===== src/rtl/timer_pkg.sv =====
// Shared definitions for the memory-mapped down-counter timer: FSM states,
// register offsets and CTRL field layout.
package timer_pkg;

  typedef enum logic [1:0] {
    IDLE = 2'd0,
    LOAD = 2'd1,
    CNT  = 2'd2,
    INT  = 2'd3
  } state_t;

  localparam logic [1:0] OFF_CTRL     = 2'd0;
  localparam logic [1:0] OFF_PRESET   = 2'd1;
  localparam logic [1:0] OFF_COUNT    = 2'd2;
  localparam logic [1:0] OFF_PRESCALE = 2'd3;

  localparam int CTRL_EN      = 0;
  localparam int CTRL_MODE_LO = 1;
  localparam int CTRL_MODE_HI = 2;
  localparam int CTRL_IM      = 3;

  localparam logic [1:0] MODE_ONESHOT = 2'd0;
  localparam logic [1:0] MODE_RELOAD  = 2'd1;

  // Modes 2 and 3 fall back to one-shot behaviour.
  function automatic logic is_reload(input logic [1:0] mode);
    return mode == MODE_RELOAD;
  endfunction

endpackage


===== src/rtl/timer_prescaler.sv =====
// Tick generator for the optional prescaler: tick fires once every div+1
// cycles, phase restarted by the restart strobe.
module timer_prescaler (
  input  logic        clk,
  input  logic        reset,
  input  logic        restart,
  input  logic [15:0] div,
  output logic        tick
);

  logic [15:0] r_cnt;

  always_ff @(posedge clk or posedge reset) begin
    if (reset) begin
      r_cnt <= 16'd0;
    end else if (restart || r_cnt == 16'd0) begin
      r_cnt <= div;
    end else begin
      r_cnt <= r_cnt - 16'd1;
    end
  end

  assign tick = (r_cnt == 16'd0);

endmodule


===== src/rtl/timer_device.sv =====
// Memory-mapped programmable down-counter timer with interrupt output.
// Optional prescaler at offset 3 is enabled by defining TIMER_PRESCALE_EN.
//
// state | meaning
// IDLE  | waiting for CTRL.EN
// LOAD  | COUNT <= PRESET
// CNT   | counting down (on prescale tick)
// INT   | terminal count reached, irq_flag set
module timer_device
  import timer_pkg::*;
#(
  parameter logic [31:0] BASE_ADDR = 32'h0000_7F00,
  parameter int          CNT_W     = 32
) (
  input  logic        clk,
  input  logic        reset,
  input  logic [31:0] DEV_Addr,
  input  logic [31:0] DEV_WD,
  input  logic        DEV_WE,
  output logic [31:0] DEV_RD,
  output logic        IRQ
);

  state_t             r_state;
  logic               r_en;
  logic [1:0]         r_mode;
  logic               r_im;
  logic [CNT_W-1:0]   r_preset;
  logic [CNT_W-1:0]   r_count;
  logic               r_irq_flag;

  logic               w_hit;
  logic [1:0]         w_off;
  logic               w_wr_ctrl;
  logic               w_wr_preset;
  logic               w_freeze;
  logic               w_tick;
  logic               w_set_flag;
  logic [31:0]        w_rd;
  logic [1:0]         w_unused_addr;

  assign w_hit         = (DEV_Addr[31:4] == BASE_ADDR[31:4]);
  assign w_off         = DEV_Addr[3:2];
  assign w_unused_addr = DEV_Addr[1:0];
  assign w_wr_ctrl     = DEV_WE && w_hit && (w_off == OFF_CTRL);
  assign w_wr_preset   = DEV_WE && w_hit && (w_off == OFF_PRESET);
  // A CTRL write that drops EN stops the count on the very edge it lands.
  assign w_freeze      = w_wr_ctrl && !DEV_WD[CTRL_EN];
  assign w_set_flag    = (r_state == CNT) && r_en && !w_freeze && w_tick &&
                         (r_count <= CNT_W'(1));

`ifdef TIMER_PRESCALE_EN
  logic [15:0] r_prescale;

  always_ff @(posedge clk or posedge reset) begin
    if (reset) begin
      r_prescale <= 16'd0;
    end else if (DEV_WE && w_hit && (w_off == OFF_PRESCALE)) begin
      r_prescale <= DEV_WD[15:0];
    end
  end

  timer_prescaler u_prescaler (
    .clk     (clk),
    .reset   (reset),
    .restart (r_state == LOAD),
    .div     (r_prescale),
    .tick    (w_tick)
  );
`else
  assign w_tick = 1'b1;
`endif

  always_ff @(posedge clk or posedge reset) begin
    if (reset) begin
      r_state    <= IDLE;
      r_en       <= 1'b0;
      r_mode     <= MODE_ONESHOT;
      r_im       <= 1'b0;
      r_preset   <= '0;
      r_count    <= '0;
      r_irq_flag <= 1'b0;
    end else begin
      if (w_wr_ctrl) begin
        r_en   <= DEV_WD[CTRL_EN];
        r_mode <= DEV_WD[CTRL_MODE_HI:CTRL_MODE_LO];
        r_im   <= DEV_WD[CTRL_IM];
      end
      if (w_wr_preset) begin
        r_preset <= DEV_WD[CNT_W-1:0];
      end

      case (r_state)
        IDLE: begin
          if (r_en) r_state <= LOAD;
        end
        LOAD: begin
          r_count <= r_preset;
          r_state <= CNT;
        end
        CNT: begin
          if (!r_en) begin
            r_state <= IDLE;
          end else if (!w_freeze && w_tick) begin
            if (r_count <= CNT_W'(1)) begin
              r_count <= '0;
              r_state <= INT;
            end else begin
              r_count <= r_count - CNT_W'(1);
            end
          end
        end
        INT: begin
          if (is_reload(r_mode)) begin
            r_state <= LOAD;
          end else begin
            if (!w_wr_ctrl) r_en <= 1'b0;
            r_state <= IDLE;
          end
        end
        default: r_state <= IDLE;
      endcase

      // Flag set beats a clearing write on the same edge.
      if (w_set_flag) begin
        r_irq_flag <= 1'b1;
      end else if (w_wr_ctrl || w_wr_preset) begin
        r_irq_flag <= 1'b0;
      end else if (r_state == INT && is_reload(r_mode)) begin
        r_irq_flag <= 1'b0;
      end
    end
  end

  always_comb begin
    w_rd = '0;
    if (!reset && w_hit) begin
      case (w_off)
        OFF_CTRL:   w_rd = {28'd0, r_im, r_mode, r_en};
        OFF_PRESET: w_rd = 32'(r_preset);
        OFF_COUNT:  w_rd = 32'(r_count);
`ifdef TIMER_PRESCALE_EN
        default:    w_rd = {16'd0, r_prescale};
`else
        default:    w_rd = '0;
`endif
      endcase
    end
  end

  assign DEV_RD = w_rd;
  assign IRQ    = r_irq_flag & r_im;

endmodule

===== config.mk =====
export PLATFORM = asap7
export DESIGN_NAME = timer_device
export DESIGN_NICKNAME = d
export VERILOG_FILES = /design/src/rtl/timer_pkg.sv /design/src/rtl/timer_prescaler.sv /design/src/rtl/timer_device.sv
export SDC_FILE = /design/constraint.sdc
export NUM_CORES = 1
export LEC_CHECK = 0
export BUFFER_PORTS_ARGS = -buffer_cell BUFx2_ASAP7_75t_R
export CORE_UTILIZATION = 30
export CORNER = TC
export DETAILED_ROUTE_END_ITERATION = 8
export GPL_TIMING_DRIVEN = 0
export PLACE_DENSITY = 0.5
export SETUP_SLACK_MARGIN = 2.0
export SLEW_MARGIN = 10
export SYNTH_ARGS = -nofsm -noshare
export SYNTH_HDL_FRONTEND = slang
export SYNTH_SLANG_ARGS = --single-unit

===== constraint.sdc =====
# times in ps, capacitances in fF
create_clock -name clk -period 1010 [get_ports clk]
set_clock_uncertainty 10 [all_clocks]
set_input_delay 202 -clock clk [delete_from_list [all_inputs] [get_ports clk]]
set_output_delay 202 -clock clk [all_outputs]
set_load 0.5 [all_outputs]

==> impl_metrics.csv, run 1 <==
group,metric,value,unit
run_status,status,"completed",
clock_network,cts_hold_buf,0,
synth,synthTopCellsByArea,"DFFASRHQNx1 40%, OA22x2 7.4%, OA21x2 6.2%, NAND2x1 5.6%, NOR2x1 5.1%",
critical_path,crit_fanout,10,
floorplanning,die_area,288,µm²
clock_network,tritoncts,"built",
synth,ys_types,31,
final_layout,final_util,0.373,
floorplanning,chipHeight,17.0,µm
grt,overflow,0,
clock_network,cts.sinks,71,
synth,synth-seq-cells,71,
synth,yosysSeqAreaShare,0.401,
final_layout,drive_above_1_share,0.379,
critical_path,path_common_cell,"BUFx2",
timing,worst_pin_slew,121,ps
clock_network,clk_latency,65,ps
final_layout,instances_no_fill,782,
timing,setup_viol,0,
pwr,peakVddDrop,0.562,mV
critical_path,crit_type,"in2out",
critical_path,cp.required,798,ps
placed_design,hpwl,1330,µm
pwr,p_per_area,1670,mW/mm²
timing,drv_slew,0,
synth,synthArstFlopShare,1.00,
timing,relSlewSlack,0.622,
clock_network,ctsHtreeMaxLevel,3,
synth,synthesis.area,67.1,µm²
timing,timing.fmax,1510,MHz
synth,syn-mean-instance-area,0.137,µm²
final_layout,final_common_cell,"BUFx2",
detailed_routing,drc,0,
synth,synth_warnings,1,
grt,track_usage,0.0779,
critical_path,cp-start-kind,"input pin",
synth,synth_cells,489,
floorplanning,core_area,221,µm²
clock_network,numCtsBuffers,9,
detailed_routing,drtIter0Drc,108,
critical_path,critical_path.top_delay_family,"simple AND/OR/NAND/NOR gates",
clock_network,cts_setup_buffers,0,
timing,tns,0,ps
detailed_routing,avgRoutedWirePerCell,2.35,µm
floorplanning,dieWidth,17.0,µm
critical_path,cp-end-kind,"primary output",
placed_design,gp_congestion,0.570,
grt,grt_max_degree,39,
job,drv_cap,0,
timing,rsz0062_at_grt,"no",
pwr,power_leakage,72.1,nW
synth,dominantRegCellSynth,"DFFASRHQNx1",
timing,worst_hold_slack,53.9,ps
clock_network,postCtsResizedCells,0,
detailed_routing,dr_total_vias,5523,
detailed_routing,ant_nets,0,
final_layout,final_cell_mix,"124 x BUFx2, 71 x DFFASRHQNx1, 71 x TIEHIx1, 52 x INVx1, 43 x NAND2x1",
detailed_routing,wl,1840,µm
synth,synth_top_area_cell,"DFFASRHQNx1",
clock_network,cts.reportedPaths.clkPinSlew,22,ps
floorplanning,ios,100,
timing,period_minus_slack,664,ps
synth,netlist.area_leader.share,0.401,
timing,final-hold-violation-count,0,
clock_network,clockRootBuffer,"BUFx4",
critical_path,cp_slowest_cell,"AND5x1",
floorplanning,row_count,55,
critical_path,worst-path-buf-inv,4,
timing,fin_ws,346,ps
grt,grt_pass1_vias,5236,
placed_design,dp.cells,766,
final_layout,fillCellCount,1135,
placed_design,portBuffers,96,
timing,finalCritPeriodShare,0.657,
clock_network,clock_tree.buffer_depth,2,
placed_design,pre_cts_slack,346,ps
final_layout,syn2layout_area_growth,23.1,%
critical_path,slowest_delay,51,ps
floorplanning,start_util,0.303,
grt,grt_pass1_wl,2790,µm
worst_hold_path,min_path_type,"reg2reg",
critical_path,arrival,452,ps
final_layout,diodes,0,
detailed_routing,vias_per_cell,7.06,
detailed_routing,dr.pass1.iters,4,
critical_path,crit_chain,"BUFx2 > AND4x1 > AND5x1 > NAND3x1 > OR2x2 > BUFx2 > BUFx2 > NOR2x1 > BUFx2",
final_layout,final_nets,734,
==> sequential cells by signal (all words and copies together), names as in the netlist <==
name / cells
r_count: 32
r_preset: 32
r_mode: 2
r_state: 2
r_en: 1
r_im: 1
r_irq_flag: 1
==> worst register-to-register path, stage by stage (launching register included) <==
cell and delay [ps]:
DFFASRHQNx1 80, AND4x1 40, AND4x1 57, AND3x2 47, NOR2x1 19, BUFx6f 26
BUFx6f 24, AO32x1 32, AO22x2 27
==> where the power goes <==
| group | internal [W] | switching (W) |
|---|---|---|
| Combinational | 0.00000657 | 0.00000792 |
| Clock | 0.0000294 | 0.0000299 |
| Sequential | 0.0000640 | 0.0000000000399 |
==> layout make-up <==
type | instances | area (µm²) | share of cell area
inverter | 53 | 2.35 | 0.0284
tie | 71 | 3.11 | 0.0376
buffer | 35 | 2.80 | 0.0339
multi-input combinational | 329 | 35.0 | 0.424
sequential | 71 | 26.9 | 0.326
clock inverter | 2 | 0.146 | 0.00176
timing repair buffer | 97 | 7.44 | 0.0900
clock buffer | 14 | 1.62 | 0.0196
tap | 110 | 3.21 | 0.0388
==> per-layer routing <==
layer | global-route usage | vias to the layer above | wire (µm)
M3 | 0.152 | 372 | 866
M2 | 0.180 | 3066 | 752
M6 | 0 | 0 | 0
M5 | 0.0191 | 0 | 50
M4 | 0.0302 | 59 | 168
M7 | 0 | - | 0
M1 | - | 2026 | -
==> metrics by stage <==
step	power, W	area (µm²)
after floorplan	0.0000747	70.2
after global placement	0.0000803	80.4
after detailed placement	0.0000806	80.8
after CTS	0.000139	82.6
after global routing	0.000142	82.6
final	0.000138	82.6
==> cells in the mapped netlist (3+ instances only) <==
| library cell | count |
|---|---|
| NOR2x1 | 39 |
| NAND2x1 | 43 |
| AND2x2 | 14 |
| OR2x2 | 5 |
| AND5x1 | 5 |
| OR4x1 | 8 |
| AND4x1 | 8 |
| INVx1 | 53 |
| AO21x1 | 36 |
| AOI21x1 | 12 |
| OA22x2 | 34 |
| OAI22x1 | 5 |
| AO32x1 | 21 |
| BUFx3 | 7 |
| DFFASRHQNx1 | 71 |
| AO22x2 | 9 |
| AND3x1 | 17 |
| AO22x1 | 6 |
| AOI22x1 | 3 |
| OAI21x1 | 13 |
| OA21x2 | 41 |
| BUFx2 | 26 |
==> cells by family (layout without fill, tap and decap cells) <==
logic type / Yosys count / count (layout) / synth area share
other cells: 1 / 71 / 0.000652
flops: 71 / 71 / 0.401
compound gates: 183 / 183 / 0.320
buf+inv: 88 / 201 / 0.0763
simple gates: 146 / 146 / 0.202
==> final timing paths <==
check / slack, ps / cells past startpoint / start / end
max in group asynchronous: 750 / 3 / reset / r_preset[18]
min in group asynchronous: 149 / 2 / reset / r_preset[2]
setup reg to reg: 644 / 8 / r_count[7] / r_count[15]
hold / removal: 54 / 1 / r_count[18] / r_count[18]
hold reg to reg: 54 / 1 / r_count[18] / r_count[18]
setup / recovery: 346 / 9 / DEV_Addr[12] / DEV_RD[2]
Power figures use the tool's default switching activity.
==> run 2, diff against run 1 <==
PLACE_DENSITY = 0.52   (was 0.5)
clock period = 540 ps   (was 1010 ps; I/O delays follow)
==> run 2 against run 1 <==
Against the previous run: hold slack worse by 0.73 ps; clock power is 100% higher; non-clock buffer count stayed put; clock-buffer cell count is 1 lower; setup slack worse by 280 ps; critical path type unchanged; critical endpoint is now DEV_RD[1]; largest power group is now the clock network; highest routed layer unchanged.
==> impl_metrics.csv, run 2 (synthesis results as in run 1) <==
group,metric,value,unit
run_status,status,"completed",
final_layout,final_nets,734,
grt,grt_pass1_vias,5222,
pwr,peakVddDrop,1.12,mV
clock_network,postCtsResizedCells,0,
detailed_routing,drtIter0Drc,187,
clock_network,cts.sinks,71,
job,drv_cap,0,
grt,overflow,0,
clock_network,clockRootBuffer,"BUFx4",
timing,worst_hold_slack,53.2,ps
clock_network,cts_hold_buf,0,
detailed_routing,dr_total_vias,5497,
timing,drv_slew,0,
floorplanning,die_area,288,µm²
pwr,power_leakage,72.4,nW
clock_network,ctsHtreeMaxLevel,3,
pwr,p_per_area,3230,mW/mm²
worst_hold_path,whs_path_depth,2,
placed_design,portBuffers,96,
clock_network,cts_setup_buffers,0,
timing,period_minus_slack,474,ps
pwr,internal_power,0.000194,W
worst_hold_path,min_path_type,"in2reg",
pwr,pwr-share-clk,0.451,
floorplanning,core_area,221,µm²
floorplanning,start_util,0.303,
critical_path,r2r_cells,8,
final_layout,final_cell_mix,"122 x BUFx2, 71 x DFFASRHQNx1, 71 x TIEHIx1, 52 x INVx1, 43 x NAND2x1",
final_layout,instances_no_fill,782,
floorplanning,dieWidth,17.0,µm
critical_path,crit_fanout,10,
final_layout,syn2layout_area_growth,23.4,%
critical_path,cp.required,422,ps
clock_network,clock_tree.buffer_depth,2,
detailed_routing,dr.pass1.iters,4,
clock_network,clk_latency,65,ps
critical_path,cp-start-kind,"input pin",
clock_network,cts.reportedPaths.clkPinSlew,24,ps
floorplanning,ios,100,
clock_network,tritoncts,"built",
final_layout,reg_top3,"r_count x32, r_preset x32",
timing,timing.fmax,2110,MHz
timing,worst_pin_slew,117,ps
timing,relSlewSlack,0.633,
final_layout,final_common_cell,"BUFx2",
pwr,p_comb_frac,0.101,
critical_path,arrival,356,ps
final_layout,final_util,0.374,
detailed_routing,ant_nets,0,
timing,setup_viol,0,
timing,final-hold-violation-count,0,
detailed_routing,wl,1820,µm
clock_network,numCtsBuffers,9,
pwr,seq_power_share,0.447,
detailed_routing,drc,0,
floorplanning,chipHeight,17.0,µm
placed_design,dp.cells,766,
detailed_routing,avgRoutedWirePerCell,2.32,µm
pwr,switchingPower,0.0000737,W
final_layout,fillCellCount,1153,
critical_path,cp-end-kind,"primary output",
placed_design,hpwl,1310,µm
grt,grt_pass1_wl,2820,µm
detailed_routing,vias_per_cell,7.03,
timing,tns,0,ps
grt,track_usage,0.0782,
floorplanning,row_count,55,
timing,rsz0062_at_grt,"no",
pwr,swShare,0.276,
timing,finalCritPeriodShare,0.877,
critical_path,crit_type,"in2out",
final_layout,diodes,0,
final_layout,drive_above_1_share,0.379,
grt,grt_max_degree,40,
placed_design,gp_congestion,0.568,
==> run 2: cell types whose count changed in the layout (fill, tap and decap cells not counted), sizes merged <==
cell | before | now
BUF | 146 | 145
INV | 55 | 56
==> run 2: critical path, cell delays in order <==
cell and delay (ps):
BUFx2 13, AND4x1 29, AND5x1 51, NAND3x1 18, OR2x2 26, BUFx2 27, BUFx2 42, NOR2x1 19
BUFx2 21
==> run 2: cell type report <==
cell class | count | area [µm²] | area share
Buffer | 35 | 2.80 | 0.0338
Tie cell | 71 | 3.11 | 0.0375
Inverter | 53 | 2.35 | 0.0284
Clock inverter | 3 | 0.248 | 0.00299
Clock buffer | 13 | 1.71 | 0.0206
Timing Repair Buffer | 97 | 7.44 | 0.0898
Multi-Input combinational cell | 329 | 35.0 | 0.423
Sequential cell | 71 | 26.9 | 0.325
Tap cell | 110 | 3.21 | 0.0387
==> run 2: per-stage QoR <==
stage / power (W) / cell area [µm²] / setup WS, ps
after floorplan: 0.000140 / 70.2 / 118
after global placement: 0.000150 / 80.4 / 63.7
after detailed placement: 0.000151 / 80.8 / 65.1
after CTS: 0.000270 / 82.8 / 65.2
after global routing: 0.000277 / 82.8 / 56.2
final: 0.000267 / 82.8 / 66.4
==> run 2: worst paths after layout <==
check	from	endpoint	slack, ps
worst max register to register	r_count[16]	r_count[29]	172
worst max-delay path	DEV_Addr[12]	DEV_RD[1]	66
worst min-delay path	DEV_WD[22]	r_preset[22]	53
min in group asynchronous	reset	r_en	57
worst min register to register	r_count[18]	r_count[18]	53
max in group asynchronous	reset	r_preset[15]	378
==> run 2: power groups by stage <==
stage | Sequential [W] | Clock (W) | Combinational (W)
floorplan | 0.000124 | 0 | 0.0000157
global placement | 0.000124 | 0 | 0.0000258
detailed placement | 0.000124 | 0 | 0.0000270
CTS | 0.000120 | 0.000123 | 0.0000271
global route | 0.000120 | 0.000129 | 0.0000288
finish | 0.000120 | 0.000121 | 0.0000271
==> run 2: layer usage <==
| metal | routed length, µm | part of all wire | global-route usage | vias up |
|---|---|---|---|---|
| M2 | 743 | 0.41 | 0.186 | 3078 |
| M4 | 170 | 0.094 | 0.0265 | 54 |
| M3 | 858 | 0.47 | 0.151 | 339 |
| M7 | 0 | 0 | 0 | - |
| M1 | - | - | - | 2026 |
| M5 | 45 | 0.025 | 0.0199 | 0 |
| M6 | 0 | 0 | 0 | 0 |
==> run 3, diff against run 2 <==
CORE_ASPECT_RATIO = 0.75   (was default)
CTS_BUF_LIST = BUFx4_ASAP7_75t_R BUFx8_ASAP7_75t_R   (was default)
SKIP_CTS_REPAIR_TIMING = 1   (was default)
==> run 3 against run 2 <==
Against the previous run: core utilization increased by 0.18 points; sequential share of layout area increased by 0.25 points; critical path depth unchanged; design area decreased by 0.76%; clock power decreased by 13%; flip-flop and latch count unchanged; non-clock buffer count increased by 1; power decreased by 5.8%; global-route usage about the same; hold slack got worse by 6.1 ps; critical endpoint is now DEV_RD[14].
==> impl_metrics.csv, run 3 (synthesis results as in run 1) <==
group,metric,value,unit
detailed_routing,wl,1850,µm
worst_hold_path,min_path_type,"in2async",
critical_path,crit_type,"in2out",
timing,finalCritPeriodShare,0.892,
floorplanning,chipHeight,15.0,µm
final_layout,final_nets,735,
timing,timing.fmax,2080,MHz
detailed_routing,dr.pass1.iters,4,
final_layout,final_cell_mix,"122 x BUFx2, 71 x DFFASRHQNx1, 71 x TIEHIx1, 52 x INVx1, 43 x NAND2x1",
pwr,p_comb_frac,0.109,
detailed_routing,drtIter0Drc,102,
clock_network,clk_latency,65,ps
clock_network,cts.reportedPaths.clkPinSlew,24,ps
job,drv_cap,0,
grt,grt_max_degree,30,
clock_network,clockRootBuffer,"BUFx4",
grt,track_usage,0.0779,
critical_path,path_common_cell,"BUFx2",
grt,grt_pass1_wl,2780,µm
critical_path,reg2reg_slack,171,ps
final_layout,diodes,0,
floorplanning,core_area,219,µm²
timing,final-hold-violation-count,0,
final_layout,drive_above_1_share,0.380,
pwr,pwr-share-clk,0.416,
critical_path,arrival,364,ps
timing,worst_pin_slew,77.9,ps
pwr,peakVddDrop,0.973,mV
floorplanning,ios,100,
pwr,switchingPower,0.0000738,W
timing,rsz0062_at_grt,"no",
critical_path,crit_chain,"BUFx2 > AND4x1 > AND5x1 > NAND3x1 > OR2x2 > BUFx2 > BUFx2 > NOR2x1 > BUFx2",
detailed_routing,drc,0,
final_layout,syn2layout_area_growth,22.4,%
grt,overflow,0,
placed_design,hpwl,1350,µm
pwr,p_per_area,3070,mW/mm²
pwr,swShare,0.293,
placed_design,gp_congestion,0.580,
detailed_routing,avgRoutedWirePerCell,2.41,µm
timing,relSlewSlack,0.757,
floorplanning,start_util,0.307,
clock_network,clock_tree.buffer_depth,2,
clock_network,cts.sinks,71,
timing,tns,0,ps
clock_network,tritoncts,"built",
timing,setup_viol,0,
critical_path,cp.required,422,ps
final_layout,final_util,0.376,
critical_path,crit_fanout,10,
final_layout,final_common_cell,"BUFx2",
critical_path,r2r_end,"r_count[26]",
pwr,power_leakage,72.1,nW
critical_path,critical_path.top_delay_family,"simple AND/OR/NAND/NOR gates",
detailed_routing,vias_per_cell,7.27,
floorplanning,dieWidth,19.3,µm
critical_path,worst-path-buf-inv,4,
final_layout,reg_top3,"r_count x32, r_preset x32",
grt,grt_pass1_vias,5119,
placed_design,dp.cells,751,
critical_path,r2r-start,"r_count[7]",
clock_network,numCtsBuffers,9,
floorplanning,die_area,288,µm²
critical_path,cp_slowest_cell,"AND5x1",
critical_path,r2r_cells,8,
floorplanning,row_count,47,
detailed_routing,ant_nets,0,
critical_path,cp-start-kind,"input pin",
final_layout,instances_no_fill,767,
timing,drv_slew,0,
critical_path,cp-end-kind,"primary output",
pwr,internal_power,0.000178,W
placed_design,portBuffers,96,
clock_network,ctsHtreeMaxLevel,3,
run_status,status,"completed",
timing,period_minus_slack,482,ps
pwr,seq_power_share,0.475,
critical_path,slowest_delay,51,ps
detailed_routing,dr_total_vias,5579,
[run 3: cell count changes in the layout (fill, tap and decap cells not counted)]
| cell | change |
|---|---|
| BUFx10 | -3 |
| BUFx12f | +1 |
| BUFx16f | +1 |
| BUFx24 | -1 |
| BUFx8 | +1 |
| INVx2 | +1 |
| INVx3 | +1 |
[run 3: area by class of cell]
type / count / area [µm²]
Sequential cell: 71 / 26.9
Buffer: 35 / 2.80
Fill cell: 1124 / 136
Clock inverter: 5 / 0.379
Multi-Input combinational cell: 329 / 35.0
Timing Repair Buffer: 98 / 7.58
Tie cell: 71 / 3.11
Inverter: 53 / 2.35
Clock buffer: 11 / 1.27
Tap cell: 94 / 2.74
[run 3: routing by layer]
metal | global-route usage | vias to the layer above | wire length, µm
M1 | - | 2028 | -
M2 | 0.200 | 3108 | 814
M3 | 0.135 | 370 | 805
M4 | 0.0286 | 73 | 164
M5 | 0.0203 | 0 | 64
M6 | 0 | 0 | 0
M7 | 0 | - | 0
[run 3: power by group through the flow]
stage	logic [W]	registers [W]	clock network, W
3_5_place_dp	0.0000274	0.000124	0
5_1_grt	0.0000290	0.000120	0.000113
2_1_floorplan	0.0000157	0.000124	0
6_report	0.0000274	0.000120	0.000105
4_1_cts	0.0000275	0.000120	0.000107
3_3_place_gp	0.0000257	0.000124	0
[run 3: worst max path at each step]
stage	end	cells after the start	slack, ps	startpoint
CTS	DEV_RD[14]	9	58	DEV_Addr[12]
floorplan	DEV_RD[10]	7	118	DEV_Addr[12]
global route	DEV_RD[14]	9	50	DEV_Addr[12]
detailed placement	DEV_RD[14]	9	60	DEV_Addr[12]
global placement	DEV_RD[16]	9	62	DEV_Addr[12]
finish	DEV_RD[14]	9	58	DEV_Addr[9]
[run 3: per-stage QoR]
step	hold slack, ps	setup WS (ps)	power [W]	instance area, µm²
floorplan	48.4	118	0.000140	70.2
global placement	52.3	61.8	0.000150	79.9
detailed placement	52.0	59.9	0.000151	80.5
CTS	46.2	57.8	0.000254	82.2
global route	43.7	50.2	0.000262	82.2
finish	47.0	58.3	0.000252	82.2
